==> src/rtl/hazard_ctrl_if.sv <==
// hazard_ctrl_if: hazard inputs from the pipeline stages and the stage
// register write/flush controls returned to them.
//   master : pipeline side (drives stage information, consumes controls)
//   slave  : hazard controller (consumes stage information, drives controls)
interface hazard_ctrl_if;
  // Stage information
  logic [4:0] ID_rs;
  logic [4:0] ID_rt;
  logic       ID_useRt;
  logic       ID_branch_taken;
  logic       ID_muldiv;
  logic       EX_MemRead;
  logic [4:0] EX_rt;
  logic       MEM_access;
  logic       mem_ready;
  // Pipeline register controls
  logic       PCWrite;
  logic       IFWrite;
  logic       IFflush;
  logic       IDEXWrite;
  logic       IDEXflush;
  logic       EXMEMWrite;
  logic       EXMEMflush;
  logic       md_start;

  modport master (
    output ID_rs, ID_rt, ID_useRt, ID_branch_taken, ID_muldiv,
           EX_MemRead, EX_rt, MEM_access, mem_ready,
    input  PCWrite, IFWrite, IFflush, IDEXWrite, IDEXflush,
           EXMEMWrite, EXMEMflush, md_start
  );

  modport slave (
    input  ID_rs, ID_rt, ID_useRt, ID_branch_taken, ID_muldiv,
           EX_MemRead, EX_rt, MEM_access, mem_ready,
    output PCWrite, IFWrite, IFflush, IDEXWrite, IDEXflush,
           EXMEMWrite, EXMEMflush, md_start
  );
endinterface

==> src/rtl/hazard_ctrl.sv <==
// hazard_ctrl: pipeline hazard and sequencing controller for the 5-stage core.
// Produces PC / IF_ID / ID_EX / EX_MEM write and flush controls for load-use
// hazards, taken branches resolved in ID, multi-cycle mul/div occupancy of EX
// and data-memory wait states.
// Optional feature macro: HZ_PERF_CNT_EN adds the stall_cnt / flush_cnt
// performance counters; without it those ports and their logic are absent.
module hazard_ctrl #(
  parameter int unsigned MD_LAT = 4,   // EX occupancy of a mul/div, 2..15
  parameter int unsigned CNT_W  = 16   // performance counter width
) (
  input  logic             clk,
  input  logic             rst,        // asynchronous, active-low
  hazard_ctrl_if.slave     hz
`ifdef HZ_PERF_CNT_EN
  ,
  output logic [CNT_W-1:0] stall_cnt,
  output logic [CNT_W-1:0] flush_cnt
`endif
);

  typedef enum logic [1:0] {
    S_INIT    = 2'd0,
    S_RUN     = 2'd1,
    S_MD_BUSY = 2'd2
  } state_e;

  localparam logic [3:0] MD_CNT_START = 4'(MD_LAT - 1);

  state_e     state_q, state_d;
  logic [3:0] md_cnt_q, md_cnt_d;

  logic mstall;
  logic load_use;

  assign mstall   = hz.MEM_access & ~hz.mem_ready;
  assign load_use = hz.EX_MemRead & (hz.EX_rt != 5'd0) &
                    ((hz.EX_rt == hz.ID_rs) | (hz.ID_useRt & (hz.EX_rt == hz.ID_rt)));

  // Control outputs and next state, purely combinational from state, md_cnt and inputs
  always_comb begin
    // NOTE: every signal assigned here gets a default first so no path leaves it unassigned (no latch).
    hz.PCWrite    = 1'b0;
    hz.IFWrite    = 1'b0;
    hz.IFflush    = 1'b0;
    hz.IDEXWrite  = 1'b0;
    hz.IDEXflush  = 1'b0;
    hz.EXMEMWrite = 1'b0;
    hz.EXMEMflush = 1'b0;
    hz.md_start   = 1'b0;
    state_d       = state_q;
    md_cnt_d      = md_cnt_q;

    unique case (state_q)
      S_INIT: begin
        hz.IFflush    = 1'b1;
        hz.IDEXWrite  = 1'b1;
        hz.IDEXflush  = 1'b1;
        hz.EXMEMWrite = 1'b1;
        hz.EXMEMflush = 1'b1;
        state_d       = S_RUN;
      end

      S_RUN: begin
        if (!mstall) begin
          if (load_use) begin
            // Hold PC/IF_ID, inject a bubble into ID_EX; branch re-evaluated next cycle.
            hz.IDEXflush  = 1'b1;
            hz.EXMEMWrite = 1'b1;
          end else if (hz.ID_branch_taken) begin
            hz.PCWrite    = 1'b1;
            hz.IFflush    = 1'b1;
            hz.IDEXWrite  = 1'b1;
            hz.EXMEMWrite = 1'b1;
          end else begin
            hz.PCWrite    = 1'b1;
            hz.IFWrite    = 1'b1;
            hz.IDEXWrite  = 1'b1;
            hz.EXMEMWrite = 1'b1;
            if (hz.ID_muldiv) begin
              hz.md_start = 1'b1;
              state_d     = S_MD_BUSY;
              md_cnt_d    = MD_CNT_START;
            end
          end
        end
      end

      S_MD_BUSY: begin
        // The occupancy count runs even through memory stalls, floored at 1.
        md_cnt_d = (md_cnt_q > 4'd1) ? md_cnt_q - 4'd1 : 4'd1;
        if (!mstall) begin
          hz.EXMEMflush = 1'b1;
          if (md_cnt_q == 4'd1) state_d = S_RUN;
        end
      end

      default: state_d = S_INIT;
    endcase
  end

  // State and mul/div occupancy registers
  always_ff @(posedge clk or negedge rst) begin
    if (!rst) begin
      // NOTE: sequential state uses non-blocking assignments so every flop samples pre-edge values.
      state_q  <= S_INIT;
      md_cnt_q <= 4'd0;
    end else begin
      state_q  <= state_d;
      md_cnt_q <= md_cnt_d;
    end
  end

`ifdef HZ_PERF_CNT_EN
  logic [CNT_W-1:0] stall_cnt_q, flush_cnt_q;

  // Saturating counters of front-end stall cycles and branch flush cycles
  always_ff @(posedge clk or negedge rst) begin
    if (!rst) begin
      stall_cnt_q <= '0;
      flush_cnt_q <= '0;
    end else begin
      if ((state_q != S_INIT) && !hz.PCWrite && (stall_cnt_q != '1))
        stall_cnt_q <= stall_cnt_q + CNT_W'(1);
      if ((state_q == S_RUN) && hz.IFflush && (flush_cnt_q != '1))
        flush_cnt_q <= flush_cnt_q + CNT_W'(1);
    end
  end

  assign stall_cnt = stall_cnt_q;
  assign flush_cnt = flush_cnt_q;
`endif

endmodule

==> src/flat_wrapper.sv <==
// flat-port wrapper written by rule: the top's interface ports become plain ports
module hazard_ctrl_flat 
#(
  parameter int unsigned MD_LAT = 4,                                      
  parameter int unsigned CNT_W  = 16                               
)
  (clk, rst, hz_ID_rs, hz_ID_rt, hz_ID_useRt, hz_ID_branch_taken, hz_ID_muldiv, hz_EX_MemRead, hz_EX_rt, hz_MEM_access, hz_mem_ready, hz_PCWrite, hz_IFWrite, hz_IFflush, hz_IDEXWrite, hz_IDEXflush, hz_EXMEMWrite, hz_EXMEMflush, hz_md_start);
  hazard_ctrl_if hz_i ();
  input  logic clk;
  input  logic rst;
  input wire logic [$bits(hz_i.ID_rs)-1:0] hz_ID_rs;
  input wire logic [$bits(hz_i.ID_rt)-1:0] hz_ID_rt;
  input wire logic [$bits(hz_i.ID_useRt)-1:0] hz_ID_useRt;
  input wire logic [$bits(hz_i.ID_branch_taken)-1:0] hz_ID_branch_taken;
  input wire logic [$bits(hz_i.ID_muldiv)-1:0] hz_ID_muldiv;
  input wire logic [$bits(hz_i.EX_MemRead)-1:0] hz_EX_MemRead;
  input wire logic [$bits(hz_i.EX_rt)-1:0] hz_EX_rt;
  input wire logic [$bits(hz_i.MEM_access)-1:0] hz_MEM_access;
  input wire logic [$bits(hz_i.mem_ready)-1:0] hz_mem_ready;
  output wire logic [$bits(hz_i.PCWrite)-1:0] hz_PCWrite;
  output wire logic [$bits(hz_i.IFWrite)-1:0] hz_IFWrite;
  output wire logic [$bits(hz_i.IFflush)-1:0] hz_IFflush;
  output wire logic [$bits(hz_i.IDEXWrite)-1:0] hz_IDEXWrite;
  output wire logic [$bits(hz_i.IDEXflush)-1:0] hz_IDEXflush;
  output wire logic [$bits(hz_i.EXMEMWrite)-1:0] hz_EXMEMWrite;
  output wire logic [$bits(hz_i.EXMEMflush)-1:0] hz_EXMEMflush;
  output wire logic [$bits(hz_i.md_start)-1:0] hz_md_start;
  assign hz_i.ID_rs = hz_ID_rs;
  assign hz_i.ID_rt = hz_ID_rt;
  assign hz_i.ID_useRt = hz_ID_useRt;
  assign hz_i.ID_branch_taken = hz_ID_branch_taken;
  assign hz_i.ID_muldiv = hz_ID_muldiv;
  assign hz_i.EX_MemRead = hz_EX_MemRead;
  assign hz_i.EX_rt = hz_EX_rt;
  assign hz_i.MEM_access = hz_MEM_access;
  assign hz_i.mem_ready = hz_mem_ready;
  assign hz_PCWrite = hz_i.PCWrite;
  assign hz_IFWrite = hz_i.IFWrite;
  assign hz_IFflush = hz_i.IFflush;
  assign hz_IDEXWrite = hz_i.IDEXWrite;
  assign hz_IDEXflush = hz_i.IDEXflush;
  assign hz_EXMEMWrite = hz_i.EXMEMWrite;
  assign hz_EXMEMflush = hz_i.EXMEMflush;
  assign hz_md_start = hz_i.md_start;
  hazard_ctrl #(.MD_LAT(MD_LAT), .CNT_W(CNT_W)) u_core (.clk(clk), .rst(rst), .hz(hz_i));
endmodule
==> config.mk <==
export PLATFORM = ihp-sg13g2
export DESIGN_NAME = hazard_ctrl_flat
export DESIGN_NICKNAME = d
export VERILOG_FILES = /design/src/rtl/hazard_ctrl_if.sv /design/src/rtl/hazard_ctrl.sv /design/src/flat_wrapper.sv
export SDC_FILE = /design/constraint.sdc
export NUM_CORES = 1
export LEC_CHECK = 0
export BUFFER_PORTS_ARGS = -buffer_cell sg13g2_buf_2
export CORE_AREA = 17 17 80 83
export DETAILED_ROUTE_END_ITERATION = 16
export DIE_AREA = 0 0 97 100
export SLEW_MARGIN = 5
export SYNTH_ARGS = -nofsm -noshare
export SYNTH_HDL_FRONTEND = slang
export SYNTH_SLANG_ARGS = --single-unit
==> constraint.sdc <==
create_clock -name clk -period 1.2 [get_ports clk]
set_input_delay 0.12 -clock clk [delete_from_list [all_inputs] [get_ports clk]]
set_output_delay 0.12 -clock clk [all_outputs]
set_load 0.005 [all_outputs]
==> results of run 1 <==
-- layout by cell type, fill, tap and decap left out, types with 2 or more instances in the layout --
cell type  netlist  final
buf_2            0     33
a21oi_1          5      5
or4_1            2      2
buf_1            0      5
nand2_1          4      4
nor2b_1          3      3
and2_1           2      2
nor2_1           7      7
xor2_1           9      9
nand3_1          2      2
inv_1            5      5
nand2b_1         4      4
dfrbpq_1         6      6
o21ai_1          7      7
nor3_1           3      3
-- flip-flops by register name, summed over array words and instances (netlist names) --
name,cells
u_core.md_cnt_q,4
u_core.state_q,2
-- per-layer routing --
metal / global-route usage, % / wire (um) / vias to the layer above
Metal5: 0 / 0 / -
Metal4: 0 / 0 / 0
Metal3: 4.90 / 951 / 0
Metal2: 10.2 / 1320 / 229
Metal1: - / - / 313
-- power groups by stage --
stage                     clock network [mW]  registers, mW  logic, mW
after detailed placement                   0          0.322      0.167
after global placement                     0          0.322      0.163
final                                 0.0877          0.320      0.172
after floorplan                            0          0.318     0.0864
after CTS                             0.0902          0.320      0.168
after global routing                  0.0988          0.324      0.193
-- area by class of cell --
class	count	area share [%]
Inverter	5	2.16
Sequential cell	6	23.3
Timing Repair Buffer	35	24.5
Multi-Input combinational cell	57	47.8
Clock buffer	3	2.16
-- metrics by stage --
step	setup TNS [ns]	instance area (um2)	setup WS (ns)
final	0	1260	0.0944
after global routing	-0.0156	1260	-0.0156
after CTS	0	1230	0.0960
after detailed placement	0	1200	0.0918
after global placement	0	1200	0.128
after floorplan	0	924	0.252
-- worst max path at each step --
stage,start,to
global placement,hz_EX_rt[4],hz_IDEXWrite
floorplan,hz_EX_rt[4],u_core.md_cnt_q[3]
detailed placement,hz_EX_rt[2],u_core.state_q[1]
finish,hz_EX_rt[4],hz_md_start
global route,hz_EX_rt[2],hz_md_start
CTS,hz_EX_rt[2],hz_md_start
-- critical path: cells and delay by family --
| family | cells | cell delay, ns |
|---|---|---|
| simple gates | 1 | 0.15 |
| buf+inv | 3 | 0.24 |
| compound gates | 2 | 0.36 |
| xor+xnor | 1 | 0.11 |
-- kinds of logic after synthesis --
kind of cell	after synthesis	share of synthesized area (%)
XOR/XNOR	10	15.7
flip-flops	6	31.8
buffers and inverters	5	2.95
multiplexers	1	1.96
AND/OR/NAND/NOR	32	33.2
AO/OA/AOI/OAI	14	14.3
==> impl_metrics.xml, run 1 <==
<?xml version="1.0" encoding="UTF-8"?>
<metrics>
  <group name="critical_path">
    <metric name="worstSetupPathType" unit="">input port to output port</metric>
    <metric name="crit_chain" unit="">buf_2 -&gt; xor2_1 -&gt; nor4_2 -&gt; a22oi_1 -&gt; o21ai_1 -&gt; inv_1 -&gt; buf_2</metric>
    <metric name="cpMaxStageDelayCell" unit="">o21ai_1</metric>
    <metric name="path_max_fanout" unit="">5</metric>
    <metric name="timing.reg2reg.worst_path_depth" unit="">5</metric>
    <metric name="max_stage_delay" unit="ns">0.23</metric>
    <metric name="worstPathRequired" unit="ns">1.08</metric>
    <metric name="r2r_setup_slk" unit="ns">0.19</metric>
    <metric name="critical_path_arrival" unit="ns">0.99</metric>
    <metric name="critical_path.reg2reg.startpoint" unit="">u_core.state_q[1]</metric>
    <metric name="regToRegEndpoint" unit="">u_core.md_cnt_q[2]</metric>
    <metric name="cp_common_cell" unit="">buf_2</metric>
    <metric name="startpoint_type" unit="">input port</metric>
    <metric name="timing.critical_path.to_type" unit="">output port</metric>
  </group>
  <group name="grt">
    <metric name="grt_pass1_wl" unit="mm">3.69</metric>
    <metric name="gr-total-overflow" unit="">0</metric>
    <metric name="antenna_found_initial" unit="">0</metric>
    <metric name="grt_max_degree" unit="">9</metric>
    <metric name="grt_use_total" unit="%">3.57</metric>
    <metric name="first_global_vias" unit="">590</metric>
  </group>
  <group name="cells_and_area">
    <metric name="area_occupied_by_multi_input_gates" unit="um2">602</metric>
    <metric name="num-nets-final" unit="">131</metric>
    <metric name="diodes" unit="">0</metric>
    <metric name="area_growth_syn_to_layout" unit="%">36.3</metric>
    <metric name="layout.core_utilization" unit="%">33.4</metric>
    <metric name="finalNonFillerCells" unit="">106</metric>
    <metric name="drive_gt1_share" unit="%">33.0</metric>
    <metric name="filler_cell_count" unit="">263</metric>
    <metric name="register_area" unit="um2">294</metric>
  </group>
  <group name="sta">
    <metric name="slew_viol_final" unit="">0</metric>
    <metric name="max_slew.worst_pin.slew" unit="ns">0.223</metric>
    <metric name="worst_hold_slack" unit="ns">0.200</metric>
    <metric name="pins_over_their_fanout_limit" unit="">0</metric>
    <metric name="final.setup_skew" unit="ns">0.000790</metric>
    <metric name="slew-limit-headroom" unit="%">91.1</metric>
    <metric name="fin_crit" unit="ns">1.11</metric>
    <metric name="finalHoldViolCount" unit="">0</metric>
    <metric name="setup_viol" unit="">0</metric>
    <metric name="layout_worst_path_cycle_share" unit="%">92.1</metric>
    <metric name="max_clock_freq" unit="MHz">905</metric>
  </group>
  <group name="logic_synthesis">
    <metric name="synth-seq-area-share" unit="%">31.8</metric>
    <metric name="synthesis.yosys.warnings" unit="">1</metric>
    <metric name="synth_top_cells_by_count" unit="">xor2_1 (9), nor2_1 (7), o21ai_1 (7), dfrbpq_1 (6)</metric>
    <metric name="syn_avg_cell_area" unit="um2">13.6</metric>
    <metric name="synthTopCellsByArea" unit="">dfrbpq_1 (32%), xor2_1 (14%), o21ai_1 (6.9%)</metric>
    <metric name="yosys_register_bits" unit="">6</metric>
    <metric name="netlist_instances" unit="">68</metric>
    <metric name="synth_top_flop_cell" unit="">dfrbpq_1</metric>
    <metric name="netlist-cell-type-count" unit="">22</metric>
    <metric name="yosys.area.top_type" unit="">dfrbpq_1</metric>
    <metric name="mappedNetlistNets" unit="">91</metric>
    <metric name="synth.most_common_cell" unit="">xor2_1</metric>
    <metric name="post_synth_instance_area" unit="um2">924</metric>
    <metric name="netlist.area_leader.share" unit="%">31.8</metric>
  </group>
  <group name="placed_design">
    <metric name="place_congestion" unit="">0.602</metric>
    <metric name="dp.cells" unit="">99</metric>
    <metric name="detailed_place_hpwl" unit="mm">1.96</metric>
    <metric name="portBuffers" unit="">30</metric>
  </group>
  <group name="pwr">
    <metric name="total_switching_power" unit="mW">0.140</metric>
    <metric name="power.share.sequential" unit="%">55.2</metric>
    <metric name="p_total" unit="mW">0.580</metric>
    <metric name="static-leakage-power" unit="nW">161</metric>
    <metric name="ir_drop" unit="V">0.00310</metric>
    <metric name="power_switching_share" unit="%">24.1</metric>
    <metric name="p_per_area" unit="nW/um2">460</metric>
    <metric name="clkPwrFrac" unit="%">15.1</metric>
    <metric name="share_comb_of_total_power" unit="%">29.7</metric>
    <metric name="power_report.internal_total" unit="mW">0.440</metric>
  </group>
  <group name="routing">
    <metric name="via_per_inst" unit="">5.11</metric>
    <metric name="detailroute.via_count" unit="">542</metric>
    <metric name="final_antenna_net_count" unit="">0</metric>
    <metric name="wl_per_cell" unit="um">21.5</metric>
    <metric name="drc_errors" unit="">0</metric>
    <metric name="routed_wl" unit="mm">2.27</metric>
    <metric name="drtIter0Drc" unit="">24</metric>
    <metric name="drt_pass_1_iters" unit="">4</metric>
  </group>
  <group name="die">
    <metric name="io_pins" unit="">31</metric>
    <metric name="floorplan.core_area" unit="um2">3770</metric>
    <metric name="die_height" unit="um">100</metric>
    <metric name="die_area" unit="um2">9700</metric>
    <metric name="initial_utilization" unit="%">24.5</metric>
    <metric name="die-width" unit="um">97</metric>
    <metric name="num_rows" unit="">16</metric>
    <metric name="tap-cell-count" unit="">0</metric>
  </group>
  <group name="clock_tree">
    <metric name="tritoncts_clock_tree" unit="">done</metric>
    <metric name="worst_skew_pair.late_latency" unit="ns">0.14</metric>
    <metric name="cts-htree-levels" unit="">1</metric>
    <metric name="cts_buffer_depth" unit="">2</metric>
    <metric name="cts.root.buffer_cell" unit="">buf_2</metric>
    <metric name="cts_setup_buffers" unit="">0</metric>
    <metric name="post_cts_hold_buffer_count" unit="">0</metric>
    <metric name="cts_repair_resize_count" unit="">0</metric>
    <metric name="cts_made_buffers" unit="">3</metric>
    <metric name="cts_num_sinks" unit="">6</metric>
    <metric name="clkTransAtPathRegs" unit="ns">0.03</metric>
  </group>
  <group name="worst_hold_path">
    <metric name="timing.hold.worst.class" unit="">input port to async pin</metric>
  </group>
  <group name="flow_run">
    <metric name="max_cap_violations" unit="">0</metric>
  </group>
  <group name="run_status">
    <metric name="status" unit="">finished, final reports clean</metric>
  </group>
</metrics>
(Power assumes the default switching activity.)
==> run 2: changes to the inputs <==
Settings changed: CORE_AREA 17 17 80 83 to 35 35 98 101, DIE_AREA 0 0 97 100 to 0 0 133 136.
==> impl_metrics.xml, run 2 (synthesis results as in run 1) <==
<?xml version="1.0" encoding="UTF-8"?>
<metrics>
  <group name="run_status">
    <metric name="status" unit="">finished, final reports clean</metric>
  </group>
  <group name="critical_path">
    <metric name="critPathBufInv" unit="">4</metric>
    <metric name="max_stage_delay" unit="ns">0.22</metric>
    <metric name="critical_path_arrival" unit="ns">0.99</metric>
    <metric name="worstSetupPathType" unit="">input port to output port</metric>
    <metric name="worst_path_dominant_cell_family" unit="">buffers and inverters</metric>
    <metric name="worstPathRequired" unit="ns">1.08</metric>
    <metric name="timing.critical_path.to_type" unit="">output port</metric>
    <metric name="path_max_fanout" unit="">4</metric>
    <metric name="crit_chain" unit="">buf_2 -&gt; or4_1 -&gt; o21ai_1 -&gt; buf_1 -&gt; o21ai_1 -&gt; inv_1 -&gt; buf_2</metric>
    <metric name="cpMaxStageDelayCell" unit="">or4_1</metric>
    <metric name="startpoint_type" unit="">input port</metric>
  </group>
  <group name="placed_design">
    <metric name="post_place_setup_slack" unit="ns">0.0517</metric>
    <metric name="portBuffers" unit="">30</metric>
    <metric name="placedInstanceArea" unit="um2">1200</metric>
    <metric name="place_congestion" unit="">0.569</metric>
  </group>
  <group name="die">
    <metric name="initial_utilization" unit="%">24.3</metric>
    <metric name="tap-cell-count" unit="">0</metric>
    <metric name="die_area" unit="um2">18100</metric>
    <metric name="io_pins" unit="">31</metric>
    <metric name="num_rows" unit="">16</metric>
    <metric name="die-width" unit="um">133</metric>
    <metric name="floorplan.core_area" unit="um2">3800</metric>
    <metric name="die_height" unit="um">136</metric>
  </group>
  <group name="routing">
    <metric name="drtIter0Drc" unit="">12</metric>
    <metric name="drc_errors" unit="">0</metric>
    <metric name="drt_pass_1_iters" unit="">3</metric>
    <metric name="via_per_inst" unit="">5.14</metric>
    <metric name="routed_wl" unit="mm">2.77</metric>
    <metric name="metal2_routed_wirelength_after_detailed_routing" unit="mm">1.35</metric>
    <metric name="wl_per_cell" unit="um">26.9</metric>
    <metric name="final_antenna_net_count" unit="">0</metric>
    <metric name="detailroute.via_count" unit="">529</metric>
    <metric name="metal4_routed_wl" unit="um">6</metric>
    <metric name="metal3_wirelength" unit="mm">1.41</metric>
  </group>
  <group name="sta">
    <metric name="max_slew.worst_pin.slew" unit="ns">0.198</metric>
    <metric name="setup_viol" unit="">0</metric>
    <metric name="finalHoldViolCount" unit="">0</metric>
    <metric name="slew_viol_final" unit="">0</metric>
    <metric name="pins_over_their_fanout_limit" unit="">0</metric>
    <metric name="fin_ws" unit="ns">0.0946</metric>
    <metric name="final.setup_skew" unit="ns">0.00137</metric>
    <metric name="fin_crit" unit="ns">1.11</metric>
    <metric name="slew-limit-headroom" unit="%">92.1</metric>
    <metric name="timing.setup.tns" unit="ns">0</metric>
    <metric name="max_clock_freq" unit="MHz">905</metric>
    <metric name="layout_worst_path_cycle_share" unit="%">92.1</metric>
    <metric name="rsz0062_at_grt" unit="">false</metric>
  </group>
  <group name="cells_and_area">
    <metric name="area_growth_syn_to_layout" unit="%">34.4</metric>
    <metric name="drive_gt1_share" unit="%">35.0</metric>
    <metric name="layout.cells.most_common_list" unit="">buf_2 (33), xor2_1 (9), o21ai_1 (7)</metric>
    <metric name="diodes" unit="">0</metric>
    <metric name="largest_register_ff_count" unit="">4</metric>
    <metric name="finalInstanceArea" unit="um2">1240</metric>
    <metric name="filler_cell_count" unit="">269</metric>
    <metric name="top_register" unit="">u_core.md_cnt_q</metric>
    <metric name="num-nets-final" unit="">128</metric>
    <metric name="top_regs" unit="">u_core.md_cnt_q x4, u_core.state_q x2</metric>
    <metric name="most_frequent_standard_cell_in_the_layout_excluding_fill_and_tap_cells" unit="">buf_2</metric>
  </group>
  <group name="clock_tree">
    <metric name="tritoncts_clock_tree" unit="">done</metric>
    <metric name="cts-htree-levels" unit="">1</metric>
    <metric name="cts_made_buffers" unit="">3</metric>
    <metric name="clkTransAtPathRegs" unit="ns">0.03</metric>
    <metric name="cts_num_sinks" unit="">6</metric>
    <metric name="cts_buffer_depth" unit="">2</metric>
    <metric name="post_cts_hold_buffer_count" unit="">0</metric>
    <metric name="worst_skew_pair.late_latency" unit="ns">0.14</metric>
    <metric name="cts.root.buffer_cell" unit="">buf_2</metric>
  </group>
  <group name="pwr">
    <metric name="ir_drop" unit="V">0.000912</metric>
    <metric name="static-leakage-power" unit="nW">163</metric>
    <metric name="p_per_area" unit="nW/um2">464</metric>
  </group>
  <group name="grt">
    <metric name="first_global_vias" unit="">545</metric>
    <metric name="gr-total-overflow" unit="">0</metric>
    <metric name="antenna_found_initial" unit="">0</metric>
    <metric name="grt_use_total" unit="%">2.04</metric>
    <metric name="grt_max_degree" unit="">9</metric>
    <metric name="grt_pass1_wl" unit="mm">3.90</metric>
  </group>
  <group name="flow_run">
    <metric name="max_cap_violations" unit="">0</metric>
  </group>
  <group name="worst_hold_path">
    <metric name="timing.hold.worst.class" unit="">input port to async pin</metric>
  </group>
</metrics>
-- run 2: metrics by stage --
stage	hold WS (ns)	instances	utilization, %	power (mW)
global route	0.196	103	32.6	0.613
finish	0.201	103	32.6	0.576
global placement	0.289	99	31.6	0.491
CTS	0.200	102	32.3	0.584
detailed placement	0.282	99	31.6	0.497
floorplan	0.217	68	-	0.404
-- run 2: power breakdown --
| group | total [mW] | internal [mW] | switching, mW |
|---|---|---|---|
| Clock | 0.0866 | 0.0489 | 0.0376 |
| Sequential | 0.321 | 0.300 | 0.0218 |
| Combinational | 0.168 | 0.0878 | 0.0797 |
| Total | 0.576 | 0.436 | 0.139 |
-- run 2: worst paths after layout --
kind | startpoint | endpoint | slack, ns | cells after the start
setup reg to reg | u_core.state_q[1] | u_core.md_cnt_q[2] | 0.19 | 5
min in group clk | u_core.md_cnt_q[3] | u_core.md_cnt_q[3] | 0.29 | 1
max in group asynchronous | rst | u_core.state_q[0] | 0.98 | 1
hold reg to reg | u_core.md_cnt_q[3] | u_core.md_cnt_q[3] | 0.29 | 1
setup / recovery | hz_EX_rt[2] | hz_md_start | 0.09 | 7
hold / removal | rst | u_core.md_cnt_q[3] | 0.20 | 1
-- run 2: layer usage --
| metal | share of wire, % | GRT usage (%) |
|---|---|---|
| Metal2 | 49 | 4.61 |
| Metal4 | 0.22 | 0 |
| Metal5 | 0 | 0 |
| Metal3 | 51 | 3.63 |
-- run 2: timing repair --
item / 4_1_cts / 5_1_grt
endpoints found under the setup margin: 0 / 2
setup buffers: 0 / 1
gates resized for setup: 0 / 1
-- run 2: final cells by class --
class,count,area [um2],area share [%]
multi-input combinational,57,606,48.8
timing repair buffer,32,287,23.1
sequential,6,294,23.7
inverter,5,27.2,2.19
clock buffer,3,27.2,2.19
-- run 2: worst register-to-register path, stage delays in order (launching register included) --
cell and delay, ns:
dfrbpq_1 0.23, nor2b_1 0.18, nand2b_1 0.12, nor2_1 0.12, mux2_1 0.18, and2_1 0.07
==> run 3: changes to the inputs <==
Settings changed: CELL_PAD_IN_SITES_DETAIL_PLACEMENT set to 1, CELL_PAD_IN_SITES_GLOBAL_PLACEMENT set to 1, PLACE_DENSITY_LB_ADDON set to 0.1, RECOVER_POWER set to 100.
==> impl_metrics.xml, run 3 (synthesis results as in run 1) <==
<?xml version="1.0" encoding="UTF-8"?>
<metrics>
  <group name="pwr">
    <metric name="p_total" unit="mW">0.576</metric>
    <metric name="ir_drop" unit="V">0.00204</metric>
    <metric name="static-leakage-power" unit="nW">154</metric>
    <metric name="p_per_area" unit="nW/um2">469</metric>
  </group>
  <group name="critical_path">
    <metric name="path_max_fanout" unit="">8</metric>
    <metric name="critical_path_arrival" unit="ns">0.95</metric>
    <metric name="timing.reg2reg.worst_path_depth" unit="">5</metric>
    <metric name="max_stage_delay" unit="ns">0.27</metric>
    <metric name="worstSetupPathType" unit="">flop to output port</metric>
    <metric name="cpMaxStageDelayCell" unit="">dfrbpq_1</metric>
    <metric name="timing.critical_path.to_type" unit="">output port</metric>
    <metric name="startpoint_type" unit="">flop</metric>
    <metric name="r2r_setup_slk" unit="ns">0.15</metric>
    <metric name="crit_chain" unit="">nand3_1 -&gt; nor2_1 -&gt; o21ai_1 -&gt; buf_2 -&gt; inv_1 -&gt; buf_2</metric>
    <metric name="cp_common_cell" unit="">buf_2</metric>
    <metric name="worstPathRequired" unit="ns">1.08</metric>
  </group>
  <group name="routing">
    <metric name="routed_wl" unit="mm">2.85</metric>
    <metric name="drt_pass_1_iters" unit="">3</metric>
    <metric name="wl_per_cell" unit="um">27.6</metric>
    <metric name="drtIter0Drc" unit="">18</metric>
    <metric name="drc_errors" unit="">0</metric>
    <metric name="final_antenna_net_count" unit="">0</metric>
    <metric name="via_per_inst" unit="">5.15</metric>
    <metric name="detailroute.via_count" unit="">530</metric>
  </group>
  <group name="clock_tree">
    <metric name="cts_made_buffers" unit="">3</metric>
    <metric name="tritoncts_clock_tree" unit="">done</metric>
    <metric name="cts-htree-levels" unit="">1</metric>
    <metric name="cts_num_sinks" unit="">6</metric>
    <metric name="post_cts_hold_buffer_count" unit="">0</metric>
    <metric name="clkTransAtPathRegs" unit="ns">0.04</metric>
    <metric name="cts_buffer_depth" unit="">2</metric>
    <metric name="worst_skew_pair.late_latency" unit="ns">0.14</metric>
    <metric name="cts.root.buffer_cell" unit="">buf_2</metric>
  </group>
  <group name="grt">
    <metric name="grt_max_degree" unit="">9</metric>
    <metric name="gr-total-overflow" unit="">0</metric>
    <metric name="grt_use_total" unit="%">2.15</metric>
    <metric name="first_global_vias" unit="">633</metric>
    <metric name="grt_pass1_wl" unit="mm">4.08</metric>
    <metric name="antenna_found_initial" unit="">0</metric>
  </group>
  <group name="placed_design">
    <metric name="portBuffers" unit="">30</metric>
    <metric name="placedInstanceArea" unit="um2">1200</metric>
    <metric name="place_congestion" unit="">0.514</metric>
    <metric name="detailed_place_hpwl" unit="mm">2.49</metric>
  </group>
  <group name="cells_and_area">
    <metric name="drive_gt1_share" unit="%">29.1</metric>
    <metric name="layout.cells.most_common_list" unit="">buf_2 (27), xor2_1 (9), buf_1 (8)</metric>
    <metric name="register_area" unit="um2">294</metric>
    <metric name="area_growth_syn_to_layout" unit="%">33.0</metric>
    <metric name="top_register" unit="">u_core.md_cnt_q</metric>
    <metric name="num-nets-final" unit="">128</metric>
    <metric name="filler_cell_count" unit="">303</metric>
    <metric name="area_occupied_by_multi_input_gates" unit="um2">602</metric>
    <metric name="largest_register_ff_count" unit="">4</metric>
    <metric name="most_frequent_standard_cell_in_the_layout_excluding_fill_and_tap_cells" unit="">buf_2</metric>
    <metric name="diodes" unit="">0</metric>
    <metric name="top_regs" unit="">u_core.md_cnt_q x4, u_core.state_q x2</metric>
    <metric name="finalInstanceArea" unit="um2">1230</metric>
  </group>
  <group name="sta">
    <metric name="rsz0062_at_grt" unit="">false</metric>
    <metric name="timing.setup.tns" unit="ns">0</metric>
    <metric name="finalHoldViolCount" unit="">0</metric>
    <metric name="setup_viol" unit="">0</metric>
    <metric name="slew-limit-headroom" unit="%">92.7</metric>
    <metric name="max_slew.worst_pin.slew" unit="ns">0.184</metric>
    <metric name="max_clock_freq" unit="MHz">933</metric>
    <metric name="layout_worst_path_cycle_share" unit="%">89.3</metric>
    <metric name="slew_viol_final" unit="">0</metric>
    <metric name="final.setup_skew" unit="ns">0.000751</metric>
    <metric name="fin_crit" unit="ns">1.07</metric>
    <metric name="pins_over_their_fanout_limit" unit="">0</metric>
    <metric name="worst_hold_slack" unit="ns">0.265</metric>
  </group>
  <group name="worst_hold_path">
    <metric name="timing.hold.worst.class" unit="">input port to async pin</metric>
  </group>
  <group name="die">
    <metric name="num_rows" unit="">16</metric>
    <metric name="initial_utilization" unit="%">24.3</metric>
    <metric name="floorplan.core_area" unit="um2">3800</metric>
    <metric name="die_height" unit="um">136</metric>
    <metric name="io_pins" unit="">31</metric>
    <metric name="tap-cell-count" unit="">0</metric>
    <metric name="die-width" unit="um">133</metric>
    <metric name="die_area" unit="um2">18100</metric>
  </group>
  <group name="run_status">
    <metric name="status" unit="">finished, final reports clean</metric>
  </group>
  <group name="flow_run">
    <metric name="max_cap_violations" unit="">0</metric>
  </group>
</metrics>
run 3: layout make-up:
cell class	instances	share of cell area [%]
sequential	6	23.9
inverter	5	2.36
timing repair buffer	32	22.5
multi-input combinational	57	49.0
clock buffer	3	2.22
run 3: timing repair:
action / in CTS / in global routing
setup endpoints to repair: 0 / 1
resized for setup: 0 / 2
setup buffers: 0 / 1
run 3: power breakdown:
part / total (mW) / switching [mW] / internal (mW)
Sequential: 0.322 / 0.0224 / 0.299
Combinational: 0.162 / 0.0794 / 0.0827
Clock: 0.0922 / 0.0430 / 0.0490
Total: 0.576 / 0.145 / 0.431
run 3: routing by layer:
layer	vias to the layer above	share of wire (%)	global-route usage, %	wire length, um
Metal5	-	0	0	0
Metal1	307	-	-	-
Metal4	0	0	0	0
Metal2	223	53	4.89	1510
Metal3	0	47	3.81	1340
run 3: worst paths after layout:
path                                    startpoint                  to
worst min-delay path                           rst  u_core.md_cnt_q[1]
worst min register to register  u_core.md_cnt_q[3]  u_core.md_cnt_q[3]
max in group asynchronous                      rst  u_core.md_cnt_q[2]
min in group clk                u_core.md_cnt_q[3]  u_core.md_cnt_q[3]
worst max-delay path             u_core.state_q[0]         hz_md_start
worst max register to register   u_core.state_q[1]  u_core.md_cnt_q[2]
run 3: through the flow:
step,utilization (%),setup WS [ns],std cells
floorplan,-,0.252,68
global placement,31.6,0.0801,99
global route,32.3,0.00458,103
CTS,32.3,0.0551,102
finish,32.3,0.128,103
detailed placement,31.6,0.0788,99
run 3: critical path, delay by kind of cell (launching register included):
family / cells / cell delay, ns
flops: 1 / 0.27
buf+inv: 3 / 0.22
compound gates: 1 / 0.06
simple gates: 2 / 0.26
